$ cat src/rtl/conv_ser_feeder_16_if.sv
// conv_ser_feeder_16_if
// Bundles the word-input handshake and the pair-output bus of the
// serializer feeder.
//   IN_DATA/IN_VALID/IN_READY : word input. A word transfers at a rising
//                               edge where IN_VALID and IN_READY are both 1.
//                               IN_READY does not depend on IN_VALID.
//   PAR_OUT1/PAR_OUT2         : even/odd bit of the current pair.
//   OUT_ACTIVE/WORD_START     : pair carries data / pair is pair 0 of a word.
//   UNDERRUN                  : one-cycle pulse when the stream goes idle.
//   LEVEL                     : words held in the FIFO.
//   dbg_shift/dbg_k           : shifter state (1 = SHIFT) and pair counter.
// slave modport is the feeder, master modport is the word producer.
interface conv_ser_feeder_16_if #(
  parameter int WIDTH = 16,
  parameter int DEPTH = 4
);
  localparam int LW = $clog2(DEPTH + 1);
  localparam int KW = $clog2(WIDTH / 2);

  logic [WIDTH-1:0] IN_DATA;
  logic             IN_VALID;
  logic             IN_READY;
  logic             PAR_OUT1;
  logic             PAR_OUT2;
  logic             OUT_ACTIVE;
  logic             WORD_START;
  logic             UNDERRUN;
  logic [LW-1:0]    LEVEL;
  logic             dbg_shift;
  logic [KW-1:0]    dbg_k;

  modport slave (
    input  IN_DATA, IN_VALID,
    output IN_READY, PAR_OUT1, PAR_OUT2, OUT_ACTIVE, WORD_START, UNDERRUN,
           LEVEL, dbg_shift, dbg_k
  );

  modport master (
    output IN_DATA, IN_VALID,
    input  IN_READY, PAR_OUT1, PAR_OUT2, OUT_ACTIVE, WORD_START, UNDERRUN,
           LEVEL, dbg_shift, dbg_k
  );
endinterface

$ cat src/rtl/conv_ser_feeder_16.sv
// conv_ser_feeder_16
// Buffers parallel words in a small FIFO and feeds them two bits per cycle
// (LSB pair first) to a downstream 2:1 serializer, back-to-back with no
// gap between words while the FIFO has data.
// Ports:
//   CLK  : clock, rising edge
//   RST  : asynchronous active-high reset
//   bus  : conv_ser_feeder_16_if.slave (word input, pair output, level,
//          debug view of the shifter state and pair counter)
module conv_ser_feeder_16 #(
  parameter int WIDTH = 16,
  parameter int DEPTH = 4
) (
  input logic                 CLK,
  input logic                 RST,
  conv_ser_feeder_16_if.slave bus
);
  localparam int NP = WIDTH / 2;
  localparam int KW = $clog2(NP);
  localparam int AW = $clog2(DEPTH);
  localparam int LW = $clog2(DEPTH + 1);

  typedef enum logic {
    ST_IDLE  = 1'b0,
    ST_SHIFT = 1'b1
  } state_e;

  state_e           state_q, state_d;
  logic [KW-1:0]    k_q, k_d;
  logic [WIDTH-1:0] shreg_q, shreg_d;
  logic             word_start_q, word_start_d;
  logic             underrun_q, underrun_d;
  logic [LW-1:0]    count_q, count_d;
  logic [AW-1:0]    wr_ptr_q, wr_ptr_d;
  logic [AW-1:0]    rd_ptr_q, rd_ptr_d;
  logic [WIDTH-1:0] mem_q [DEPTH];

  logic in_ready;
  logic push;
  logic pop;
  logic not_empty;
  logic last_pair;

  // Ready comes only from the registered count, so a pop in the same cycle
  // never opens room for a push into a full FIFO.
  assign in_ready  = (count_q < LW'(DEPTH));
  assign push      = bus.IN_VALID & in_ready;
  assign not_empty = (count_q != '0);
  assign last_pair = (k_q == KW'(NP - 1));
  assign pop       = not_empty &
                     ((state_q == ST_IDLE) | ((state_q == ST_SHIFT) & last_pair));

  // State register (and all other flops).
  always_ff @(posedge CLK or posedge RST) begin
    if (RST) begin
      state_q      <= ST_IDLE;
      k_q          <= '0;
      shreg_q      <= '0;
      word_start_q <= 1'b0;
      underrun_q   <= 1'b0;
      count_q      <= '0;
      wr_ptr_q     <= '0;
      rd_ptr_q     <= '0;
    end else begin
      state_q      <= state_d;
      k_q          <= k_d;
      shreg_q      <= shreg_d;
      word_start_q <= word_start_d;
      underrun_q   <= underrun_d;
      count_q      <= count_d;
      wr_ptr_q     <= wr_ptr_d;
      rd_ptr_q     <= rd_ptr_d;
    end
  end

  // FIFO storage needs no reset: the pointers and count define what is valid.
  always_ff @(posedge CLK) begin
    if (push) begin
      mem_q[wr_ptr_q] <= bus.IN_DATA;
    end
  end

  // Next-state logic.
  always_comb begin
    state_d = state_q;
    case (state_q)
      ST_IDLE:  if (not_empty) state_d = ST_SHIFT;
      ST_SHIFT: if (last_pair && !not_empty) state_d = ST_IDLE;
      default:  state_d = ST_IDLE;
    endcase
  end

  // Datapath and registered-output next values.
  always_comb begin
    k_d          = k_q;
    shreg_d      = shreg_q;
    word_start_d = 1'b0;
    underrun_d   = 1'b0;
    // Pointers wrap naturally because DEPTH is a power of two.
    wr_ptr_d     = wr_ptr_q + AW'(push);
    rd_ptr_d     = rd_ptr_q + AW'(pop);
    count_d      = count_q + LW'(push) - LW'(pop);
    if (pop) begin
      shreg_d      = mem_q[rd_ptr_q];
      k_d          = '0;
      word_start_d = 1'b1;
    end else if (state_q == ST_SHIFT) begin
      if (last_pair) begin
        // Clearing the shifter keeps the pair outputs at zero in IDLE.
        shreg_d    = '0;
        k_d        = '0;
        underrun_d = 1'b1;
      end else begin
        shreg_d = shreg_q >> 2;
        k_d     = k_q + KW'(1);
      end
    end
  end

  // The current pair always sits in the two LSBs of the shifter.
  assign bus.IN_READY   = in_ready;
  assign bus.PAR_OUT1   = shreg_q[0];
  assign bus.PAR_OUT2   = shreg_q[1];
  assign bus.OUT_ACTIVE = (state_q == ST_SHIFT);
  assign bus.WORD_START = word_start_q;
  assign bus.UNDERRUN   = underrun_q;
  assign bus.LEVEL      = count_q;
  assign bus.dbg_shift  = (state_q == ST_SHIFT);
  assign bus.dbg_k      = k_q;
endmodule
$ cat src/flat_wrapper.sv
// flat-port wrapper written by rule: the top's interface ports become plain ports
module conv_ser_feeder_16_flat 
#(
  parameter int WIDTH = 16,
  parameter int DEPTH = 4
)
  (CLK, RST, bus_IN_DATA, bus_IN_VALID, bus_IN_READY, bus_PAR_OUT1, bus_PAR_OUT2, bus_OUT_ACTIVE, bus_WORD_START, bus_UNDERRUN, bus_LEVEL, bus_dbg_shift, bus_dbg_k);
  conv_ser_feeder_16_if #(.WIDTH(WIDTH), .DEPTH(DEPTH)) bus_i ();
  input logic CLK;
  input logic RST;
  input wire logic [$bits(bus_i.IN_DATA)-1:0] bus_IN_DATA;
  input wire logic [$bits(bus_i.IN_VALID)-1:0] bus_IN_VALID;
  output wire logic [$bits(bus_i.IN_READY)-1:0] bus_IN_READY;
  output wire logic [$bits(bus_i.PAR_OUT1)-1:0] bus_PAR_OUT1;
  output wire logic [$bits(bus_i.PAR_OUT2)-1:0] bus_PAR_OUT2;
  output wire logic [$bits(bus_i.OUT_ACTIVE)-1:0] bus_OUT_ACTIVE;
  output wire logic [$bits(bus_i.WORD_START)-1:0] bus_WORD_START;
  output wire logic [$bits(bus_i.UNDERRUN)-1:0] bus_UNDERRUN;
  output wire logic [$bits(bus_i.LEVEL)-1:0] bus_LEVEL;
  output wire logic [$bits(bus_i.dbg_shift)-1:0] bus_dbg_shift;
  output wire logic [$bits(bus_i.dbg_k)-1:0] bus_dbg_k;
  assign bus_i.IN_DATA = bus_IN_DATA;
  assign bus_i.IN_VALID = bus_IN_VALID;
  assign bus_IN_READY = bus_i.IN_READY;
  assign bus_PAR_OUT1 = bus_i.PAR_OUT1;
  assign bus_PAR_OUT2 = bus_i.PAR_OUT2;
  assign bus_OUT_ACTIVE = bus_i.OUT_ACTIVE;
  assign bus_WORD_START = bus_i.WORD_START;
  assign bus_UNDERRUN = bus_i.UNDERRUN;
  assign bus_LEVEL = bus_i.LEVEL;
  assign bus_dbg_shift = bus_i.dbg_shift;
  assign bus_dbg_k = bus_i.dbg_k;
  conv_ser_feeder_16 #(.WIDTH(WIDTH), .DEPTH(DEPTH)) u_core (.CLK(CLK), .RST(RST), .bus(bus_i));
endmodule
$ cat config.mk
export PLATFORM = ihp-sg13g2
export DESIGN_NAME = conv_ser_feeder_16_flat
export DESIGN_NICKNAME = d
export VERILOG_FILES = /design/src/rtl/conv_ser_feeder_16_if.sv /design/src/rtl/conv_ser_feeder_16.sv /design/src/flat_wrapper.sv
export SDC_FILE = /design/constraint.sdc
export NUM_CORES = 1
export LEC_CHECK = 0
export BUFFER_PORTS_ARGS = -buffer_cell sg13g2_buf_1
export CORE_MARGIN = 17
export CORE_UTILIZATION = 41
export CTS_CLUSTER_SIZE = 5
export DETAILED_ROUTE_END_ITERATION = 12
export GPL_ROUTABILITY_DRIVEN = 0
export PLACE_DENSITY = 0.64
export RECOVER_POWER = 25
export SETUP_SLACK_MARGIN = 0.4
export SYNTH_ARGS = -nofsm -noshare
export SYNTH_HDL_FRONTEND = slang
export SYNTH_SLANG_ARGS = --single-unit
$ cat constraint.sdc
create_clock -name CLK -period 3.99 [get_ports CLK]
set_clock_uncertainty 0.15 [all_clocks]
set_input_delay 0.798 -clock CLK [delete_from_list [all_inputs] [get_ports CLK]]
set_output_delay 0.798 -clock CLK [all_outputs]
set_load 0.005 [all_outputs]
Word level (Yosys, flattened, before mapping)
Memories as Yosys holds them, arrays and structs flattened.
Index checks and enable logic that the tools add are counted.
W data, S select, Z words.

word-level totals
  register bits after elaboration = 29
  latch bits = 0
  bits in writable memories = 64
  ROM bits = 0
  memories = 1

cells by class
  add/sub/neg operators = 5
  multiply operators = 0
  divide/modulo/power cells = 0
  order comparisons = 1
  equality and inequality tests = 1
  shift operators = 0
  muxes and demuxes = 15
  bitwise logic cells = 5
  reduce and logical (&&, ||, !) cells = 4

memory list
  name          words  width  rd ports  clocked after Yosys merged registers in  write ports  line                      text
  u_core.mem_q  4      16     1         0                                        1            conv_ser_feeder_16.sv:36  logic [WIDTH-1:0] mem_q [DEPTH];

operators by type and width
  kind                   count
  $mux W16               2
  $mux W14               1
  $mux W3                3
  $mux W1                8
  $add A2 B1 Y2          2
  $add A3 B1 Y3          1
  $add A3 B1 Y3 const B  1
  $and A1 B1 Y1          3
  $eq A3 B3 Y1 const B   1
  $lt A3 B3 Y1 const B   1
  $reduce_bool A3 Y1     1
  $sub A3 B1 Y3          1
  $pmux W1 S2            1
  $reduce_bool A2 Y1     1
  $logic_and A1 B1 Y1    1
  $logic_not A1 Y1       1
  $not A1 Y1             1
  $or A1 B1 Y1           1

Longest topological paths before layout
Gate-level depths: netlist (run 1).

  depth after elaboration = 5
  depth in mapped cells = 7
  gate-level depth less buffers = 4

Worst setup path after synthesis (run 1)
No wires, ideal clock.

  path type = in2reg
  from = in bus_IN_VALID
  to = mem u_core.mem_q[1][10]
  setup time = 123 ps
  arrival = 1559 ps
  path slack = 2158 ps
  cell stages on the path = 5
  path buffers = 1
  path through = nor2b_1 nand2_1 nor2_2 buf_8 mux2_2

between the ends
  word-level cells in the longest chain between the ends = 3

ends and longest elaborated chain
  what                           line                      text
  start: declaration             flat_wrapper.sv:12        input wire logic [$bits(bus_i.IN_VALID)-1:0] bus_IN_VALID;
  $and A1 B1 Y1                  conv_ser_feeder_16.sv:47  assign push = bus.IN_VALID & in_ready;
  $mux W1                        conv_ser_feeder_16.sv:78  if (push) begin
  $mux W1 (implied by the code)  conv_ser_feeder_16.sv:79  mem_q[wr_ptr_q] <= bus.IN_DATA;
  end: declaration               conv_ser_feeder_16.sv:36

No other way between the ends.

Worst setup path after layout (run 1)
  from = in bus_IN_VALID
  to = mem u_core.mem_q[0][15]

Same word-level chain as after synthesis.

==> run_results.csv, run 1 <==
group,metric,value,unit
power_and_ir_drop,sequentialPowerShare,0.618,
clock_network,tritoncts_num_sinks,93,
clock_network,hold_buffers,0,
power_and_ir_drop,power_report.internal_total,0.00256,W
placement,post-place-ws,1.78,ns
power_and_ir_drop,netSwitchingPower,0.000601,W
finish,stdcell_count,429,
placement,placedCellCount,409,
die,floorplan.die.height,171,um
die,initial_core_util,0.427,
detailed_routing,drt-initial-drc-count,117,
power_and_ir_drop,power_frac_comb,0.214,
global_route,grt_overflow_total,0,
die,taps,0,
die,design.portCount,32,
sta,finalSetupViolations,0,
run_status,failed_checks,"fanout limit",
global_route,grt_antenna_before_repair,0,
logic_synthesis,main_synth_ff_type,"dfrbpq_1",
setup_path,crit_slowest_cell,"nor3_1",
setup_path,path_cells,"buf_1 > nand2_2 > nor3_1 > buf_1 > buf_1 > mux2_1",
run_status,run_status,"finished with violations",
placement,detailed_place_hpwl,8.61,mm
sta,pins_over_their_fanout_limit,1,
clock_network,cts_setup_buffers,0,
sta,tns,0,ns
detailed_routing,routed_wire_length_per_instance,26.7,um
logic_synthesis,number_of_distinct_library_cell_variants_in_the_gate_level_netlist_after_synthesis,31,
global_route,grt_pass1_vias,2841,
clock_network,cts.path.max_buffers,2,
power_and_ir_drop,power.density,362,nW/um^2
logic_synthesis,post-synth-top-area-fraction,0.592,
power_and_ir_drop,power_switching_share,0.190,
clock_network,cts_root_buffer,"buf_4",
die,die_x,171,um
hold_path,worst_hold_path_type,"reg2reg",
logic_synthesis,postSynthRegisterBits,93,
placement,placed_inst_area,8350,sq um
setup_path,cpPeakStageDelay,0.39,ns
clock_network,number_of_clock_buffers_inserted_by_tritoncts,17,
sta,rsz0062_at_grt,"false",
clock_network,clk-insertion-delay-late,0.34,ns
logic_synthesis,library_cell_with_the_largest_summed_area_after_synthesis,"dfrbpq_1",
logic_synthesis,ys_seq_area_frac,0.592,
power_and_ir_drop,worst_ir_drop_vdd,3870,uV
clock_network,cts_resized,0,
detailed_routing,detailroute.via_count,2542,
sta,layout_min_cycle_time,2.02,ns
die,floorplan.rows,35,
setup_path,timing.critical_path.fanout_max,7,
sta,tightest_slew,0.466,ns
finish,mostFrequentLayoutCell,"dfrbpq_1",
finish,num_antenna_cells,0,
logic_synthesis,ys_top_cells_by_area,"dfrbpq_1 59%, mux2_2 8.3%, mux4_1 7.9%",
finish,nNetsFinal,447,
sta,max-slew-margin-rel,0.814,
power_and_ir_drop,power.static_leakage,632,nW
detailed_routing,viasPerCell,5.93,
detailed_routing,antenna_violating_nets_post_route,0,
detailed_routing,drt_pre_antenna_iters,4,
logic_synthesis,syn-instance-count,306,
global_route,grt_first_pass_wirelength,18.2,mm
logic_synthesis,mean_cell_area_of_the_mapped_netlist,25.2,sq um
setup_path,path_delay_family,"buffers and inverters",
finish,most-common-layout-cells,"93 x dfrbpq_1, 64 x tiehi, 59 x buf_1, 33 x mux2_1, 32 x mux2_2",
setup_path,critical_path_class,"in2reg",
setup_path,worst-endpoint-arrival,2.09,ns
finish,layout-area-overhead-vs-synth,13.5,%
setup_path,critPathMostFrequentCell,"buf_1",
setup_path,worst-endpoint-required,4.06,ns
clock_network,htreeDepth,4,
finish,final_design_area_no_fill,8740,sq um
sta,final-max-slew-violation-count,0,
die,floorplan.die_area,29300,sq um
die,core-area,18000,sq um
sta,max_clock_freq,495,MHz
sta,fin_crit_sh,0.506,
setup_path,endpoint_type_of_the_worst_setup_path,"flop",
sta,hold_viol,0,
power_and_ir_drop,p_clk_frac,0.168,
setup_path,timing.critical_path.buf_inv,3,
power_and_ir_drop,report.power.total,0.00317,W
global_route,grtUsageTotal,0.0558,
logic_synthesis,yosysWarningCount,1,
detailed_routing,totalWireLength,11.5,mm
global_route,grt_max_degree,17,
logic_synthesis,netlist_area,7700,sq um
detailed_routing,route.detailed.drc,0,
sta,finalWorstSetupSlack,1.97,ns
run,max_cap_viols,0,
finish,share_of_final_layout_standard_cells_stronger_than_drive_strength_1,0.126,
clock_network,clk_pin_slew_worst_paths,0.04,ns
setup_path,worstSetupStartpointType,"input pin",
placement,port-buffer-count,31,
clock_network,cts_tree,"done",
## routing by layer
layer / wire length [um] / GRT usage / vias up
Metal5: 0 / 0 / -
Metal4: 17 / 0 / 0
Metal3: 5440 / 0.0953 / 8
Metal2: 5990 / 0.132 / 1155
Metal1: - / - / 1379
## logic make-up (layout without fill, tap and decap cells)
| family | Yosys count | after routing | share of synthesized area |
|---|---|---|---|
| XOR/XNOR | 5 | 5 | 0.00943 |
| buffers and inverters | 24 | 84 | 0.0337 |
| other | 1 | 64 | 0.000943 |
| AND/OR/NAND/NOR | 59 | 59 | 0.0698 |
| flip-flops | 93 | 93 | 0.592 |
| AO/OA/AOI/OAI | 43 | 43 | 0.0544 |
| multiplexers | 81 | 81 | 0.240 |
## per-stage QoR
step,util,hold WS (ns)
2_1_floorplan,-,0.129
3_3_place_gp,0.463,0.143
3_5_place_dp,0.463,0.153
4_1_cts,0.486,0.157
5_1_grt,0.485,0.174
6_report,0.485,0.156
## area by class of cell
class,count,area (sq um)
clock inverter,3,16.3
inverter,5,27.2
clock buffer,17,392
sequential,93,4560
timing repair buffer,59,428
tie,64,464
fill,990,9300
multi-input combinational,188,2850
## power groups by stage
stage	Sequential, W	Combinational (W)	Clock (W)
5_1_grt	0.00199	0.000736	0.000577
3_3_place_gp	0.00197	0.000678	0
3_5_place_dp	0.00198	0.000686	0
2_1_floorplan	0.00191	0.000585	0
6_report	0.00196	0.000677	0.000531
4_1_cts	0.00196	0.000689	0.000542
## registers in the layout, summed over array words and instances, names as in the netlist
name / cells
u_core.rd_ptr_q: 2
u_core.bus.OUT_ACTIVE: 1
u_core.bus.dbg_k: 3
u_core.bus.UNDERRUN: 1
u_core.shreg_q: 16
u_core.mem_q: 64
u_core.bus.LEVEL: 3
u_core.bus.WORD_START: 1
u_core.wr_ptr_q: 2
## cells in the mapped netlist (3+ instances only)
cell type,number
inv_1,5
buf_4,3
xnor2_1,3
mux2_1,33
nor2_1,3
mux2_2,32
buf_8,4
mux4_1,16
a22oi_1,14
dfrbpq_1,93
nor2b_1,15
nand2_1,23
a21oi_1,4
o21ai_1,24
nor2_2,4
buf_2,4
buf_1,8
nor3_2,3
## worst paths after layout
path / start / end / slack [ns] / depth (start not counted)
worst max-delay path: bus_IN_VALID / u_core.mem_q[0][15] / 1.97 / 6
worst min-delay path: u_core.shreg_q[14] / u_core.shreg_q[14] / 0.16 / 2
worst max register to register: u_core.bus.LEVEL[2] / u_core.mem_q[0][15] / 2.19 / 6
worst min register to register: u_core.shreg_q[14] / u_core.shreg_q[14] / 0.16 / 2
max in group asynchronous: RST / u_core.wr_ptr_q[0] / 2.47 / 4
min in group asynchronous: RST / u_core.bus.OUT_ACTIVE / 0.66 / 2
## worst register-to-register path, delay by kind of cell (launching register included)
family | cells | stage delay, ns
and+or+nand+nor | 2 | 0.50
muxes | 1 | 0.20
buffers and inverters | 3 | 0.62
DFF | 1 | 0.22
Power figures use the tool's default switching activity.
==> run 2, diff against run 1 <==
--- a/config.mk
+++ b/config.mk
@@ -11,7 +11,7 @@
 export CTS_CLUSTER_SIZE = 5
 export DETAILED_ROUTE_END_ITERATION = 12
 export GPL_ROUTABILITY_DRIVEN = 0
-export PLACE_DENSITY = 0.64
+export PLACE_DENSITY = 0.66
 export RECOVER_POWER = 25
 export SETUP_SLACK_MARGIN = 0.4
 export SYNTH_ARGS = -nofsm -noshare
==> constraint.sdc (replaced) <==
create_clock -name CLK -period 1.7 [get_ports CLK]
set_clock_uncertainty 0.15 [all_clocks]
set_input_delay 0.34 -clock CLK [delete_from_list [all_inputs] [get_ports CLK]]
set_output_delay 0.34 -clock CLK [all_outputs]
set_load 0.005 [all_outputs]
==> run 2 against run 1 <==
Compared with the run above:
- the run still ends with fanout limit unresolved
- combinational power increased by 140%
- critical path depth decreased by 1
- first-iteration DRC count increased by 28%
- routed wire length increased by 6.3%
- die area unchanged
- non-clock buffer count increased by 20
- global-route usage increased by 0.36 points
- setup slack got worse by 1.6 ns
- clock power increased by 130%
- final cell count increased by 4.7%
- hold slack got worse by 0.064 ns
- largest cell class unchanged
- largest power group unchanged
==> run_results.csv, run 2 (synthesized netlist as in run 1, its figures left out) <==
group,metric,value,unit
die,design.portCount,32,
clock_network,cts.path.max_buffers,2,
sta,finalSetupViolations,0,
finish,layout-area-overhead-vs-synth,17.1,%
finish,num_antenna_cells,0,
finish,mostFrequentLayoutCell,"dfrbpq_1",
setup_path,critical_path.endpoint,"u_core.shreg_q[9]",
finish,most-common-layout-cells,"91 x dfrbpq_1, 64 x tiehi, 60 x buf_1, 33 x mux2_1, 32 x mux2_2",
global_route,grt_pass1_vias,2862,
clock_network,clk-insertion-delay-late,0.33,ns
placement,port-buffer-count,31,
setup_path,timing.rr.start,"u_core.bus.LEVEL[2]",
finish,nNetsFinal,467,
setup_path,worst-endpoint-arrival,1.40,ns
die,floorplan.rows,35,
die,core-area,18000,sq um
placement,placed_inst_area,8490,sq um
sta,pins_over_their_fanout_limit,1,
power_and_ir_drop,power_frac_comb,0.220,
clock_network,tritoncts_num_sinks,93,
sta,fin_crit_sh,0.785,
detailed_routing,detailroute.via_count,2604,
placement,placedCellCount,421,
finish,regMostFlops,"u_core.mem_q",
power_and_ir_drop,power_switching_share,0.193,
sta,rsz0062_at_grt,"true",
finish,seqCellArea,4560,sq um
power_and_ir_drop,p_clk_frac,0.165,
finish,share_of_final_layout_standard_cells_stronger_than_drive_strength_1,0.174,
finish,multiInputGateArea,2870,sq um
setup_path,timing.critical_path.fanout_max,8,
power_and_ir_drop,power.static_leakage,612,nW
detailed_routing,viasPerCell,5.80,
run,max_cap_viols,0,
setup_path,worst-endpoint-required,1.76,ns
clock_network,cts_tree,"done",
power_and_ir_drop,power_report.internal_total,0.00606,W
finish,final_core_util,0.500,
die,initial_core_util,0.427,
global_route,global_route.usage.metal4,0,
global_route,grt_util_metal2,0.148,
sta,tns,0,ns
detailed_routing,totalWireLength,12.2,mm
die,taps,0,
sta,max_clock_freq,749,MHz
power_and_ir_drop,netSwitchingPower,0.00145,W
finish,final_design_area_no_fill,9020,sq um
finish,biggestRegsByFlops,"u_core.mem_q: 64 flops, u_core.shreg_q: 16 flops",
setup_path,critical_path_class,"reg2reg",
clock_network,htreeDepth,4,
setup_path,worst-r2r-cell-count,5,
die,floorplan.die_area,29300,sq um
finish,n_fill_cell,1026,
clock_network,number_of_clock_buffers_inserted_by_tritoncts,17,
detailed_routing,drt_pre_antenna_iters,4,
detailed_routing,route.detailed.drc,0,
sta,layout_min_cycle_time,1.33,ns
global_route,grt_first_pass_wirelength,19.1,mm
setup_path,crit_path_start,"u_core.bus.LEVEL[2]",
global_route,groute.layer.metal3.usage,0.0952,
global_route,peak_usage_layer_in_the_global_routing_report,"Metal2",
hold_path,worst_hold_path_type,"in2reg",
sta,hold_viol,0,
clock_network,clk_pin_slew_worst_paths,0.03,ns
finish,largest_register_ff_count,64,
setup_path,endpoint_type_of_the_worst_setup_path,"flop",
sta,max-slew-margin-rel,0.860,
global_route,grt_max_degree,17,
run_status,run_status,"finished with violations",
die,floorplan.die.height,171,um
detailed_routing,routed_wire_length_per_instance,27.1,um
power_and_ir_drop,sequentialPowerShare,0.616,
power_and_ir_drop,power.density,833,nW/um^2
power_and_ir_drop,worst_ir_drop_vdd,28700,uV
setup_path,worstSetupStartpointType,"flop",
detailed_routing,antenna_violating_nets_post_route,0,
sta,final-max-slew-violation-count,0,
finish,stdcell_count,449,
global_route,grt_antenna_before_repair,0,
sta,tightest_slew,0.351,ns
setup_path,regToRegSetupSlack,0.37,ns
setup_path,critical_path.reg2reg.endpoint,"u_core.shreg_q[9]",
clock_network,cts_root_buffer,"buf_4",
global_route,grtUsageTotal,0.0594,
global_route,grt_overflow_total,0,
placement,detailed_place_hpwl,9.09,mm
detailed_routing,drt-initial-drc-count,150,
run_status,failed_checks,"fanout limit",
die,die_x,171,um
==> run 2: final cells by class <==
class | count | share of cell area
tie | 64 | 0.0515
timing repair buffer | 79 | 0.0763
sequential | 93 | 0.506
multi-input combinational | 188 | 0.318
inverter | 5 | 0.00302
clock buffer | 17 | 0.0435
clock inverter | 3 | 0.00181
==> run 2: worst min-delay path by stage <==
stage	depth (start not counted)	start	end
2_1_floorplan	2	u_core.shreg_q[14]	u_core.shreg_q[14]
3_3_place_gp	2	u_core.shreg_q[14]	u_core.shreg_q[14]
3_5_place_dp	2	u_core.shreg_q[15]	u_core.shreg_q[15]
4_1_cts	2	bus_IN_DATA[0]	u_core.mem_q[2][0]
5_1_grt	2	bus_IN_DATA[0]	u_core.mem_q[2][0]
6_report	2	bus_IN_DATA[0]	u_core.mem_q[0][0]
==> run 2: routing by layer <==
layer,up-vias,routed length [um]
Metal5,-,0
Metal2,1169,6780
Metal3,12,5330
Metal1,1423,-
Metal4,0,70
==> run 2: worst max-delay path: stages (launching register included) <==
cell	delay (ns)
dfrbpq_2	0.21
nor3_1	0.29
buf_1	0.20
buf_1	0.19
a22oi_1	0.11
nand2_1	0.06
==> run 2: metrics by stage <==
stage | power, W | hold slack, ns | setup WS, ns
final | 0.00751 | 0.0921 | 0.365
after global routing | 0.00785 | 0.0541 | 0.239
after CTS | 0.00755 | 0.0776 | 0.402
after detailed placement | 0.00629 | 0.151 | 0.0775
after global placement | 0.00622 | 0.144 | 0.137
after floorplan | 0.00587 | 0.129 | 0.401
==> run 2: timing repair <==
action / CTS / global route
setup buffers: 5 / 3
endpoints found under the setup margin: 47 / 23
pin swaps: 3 / 2
hold buffers: 0 / 0
resized for setup: 8 / 7
==> run 2: power groups by stage <==
stage,Combinational [W],Clock (W),Sequential (W)
2_1_floorplan,0.00137,0,0.00449
3_3_place_gp,0.00159,0,0.00463
3_5_place_dp,0.00163,0,0.00467
4_1_cts,0.00165,0.00126,0.00464
5_1_grt,0.00179,0.00135,0.00471
6_report,0.00165,0.00124,0.00462
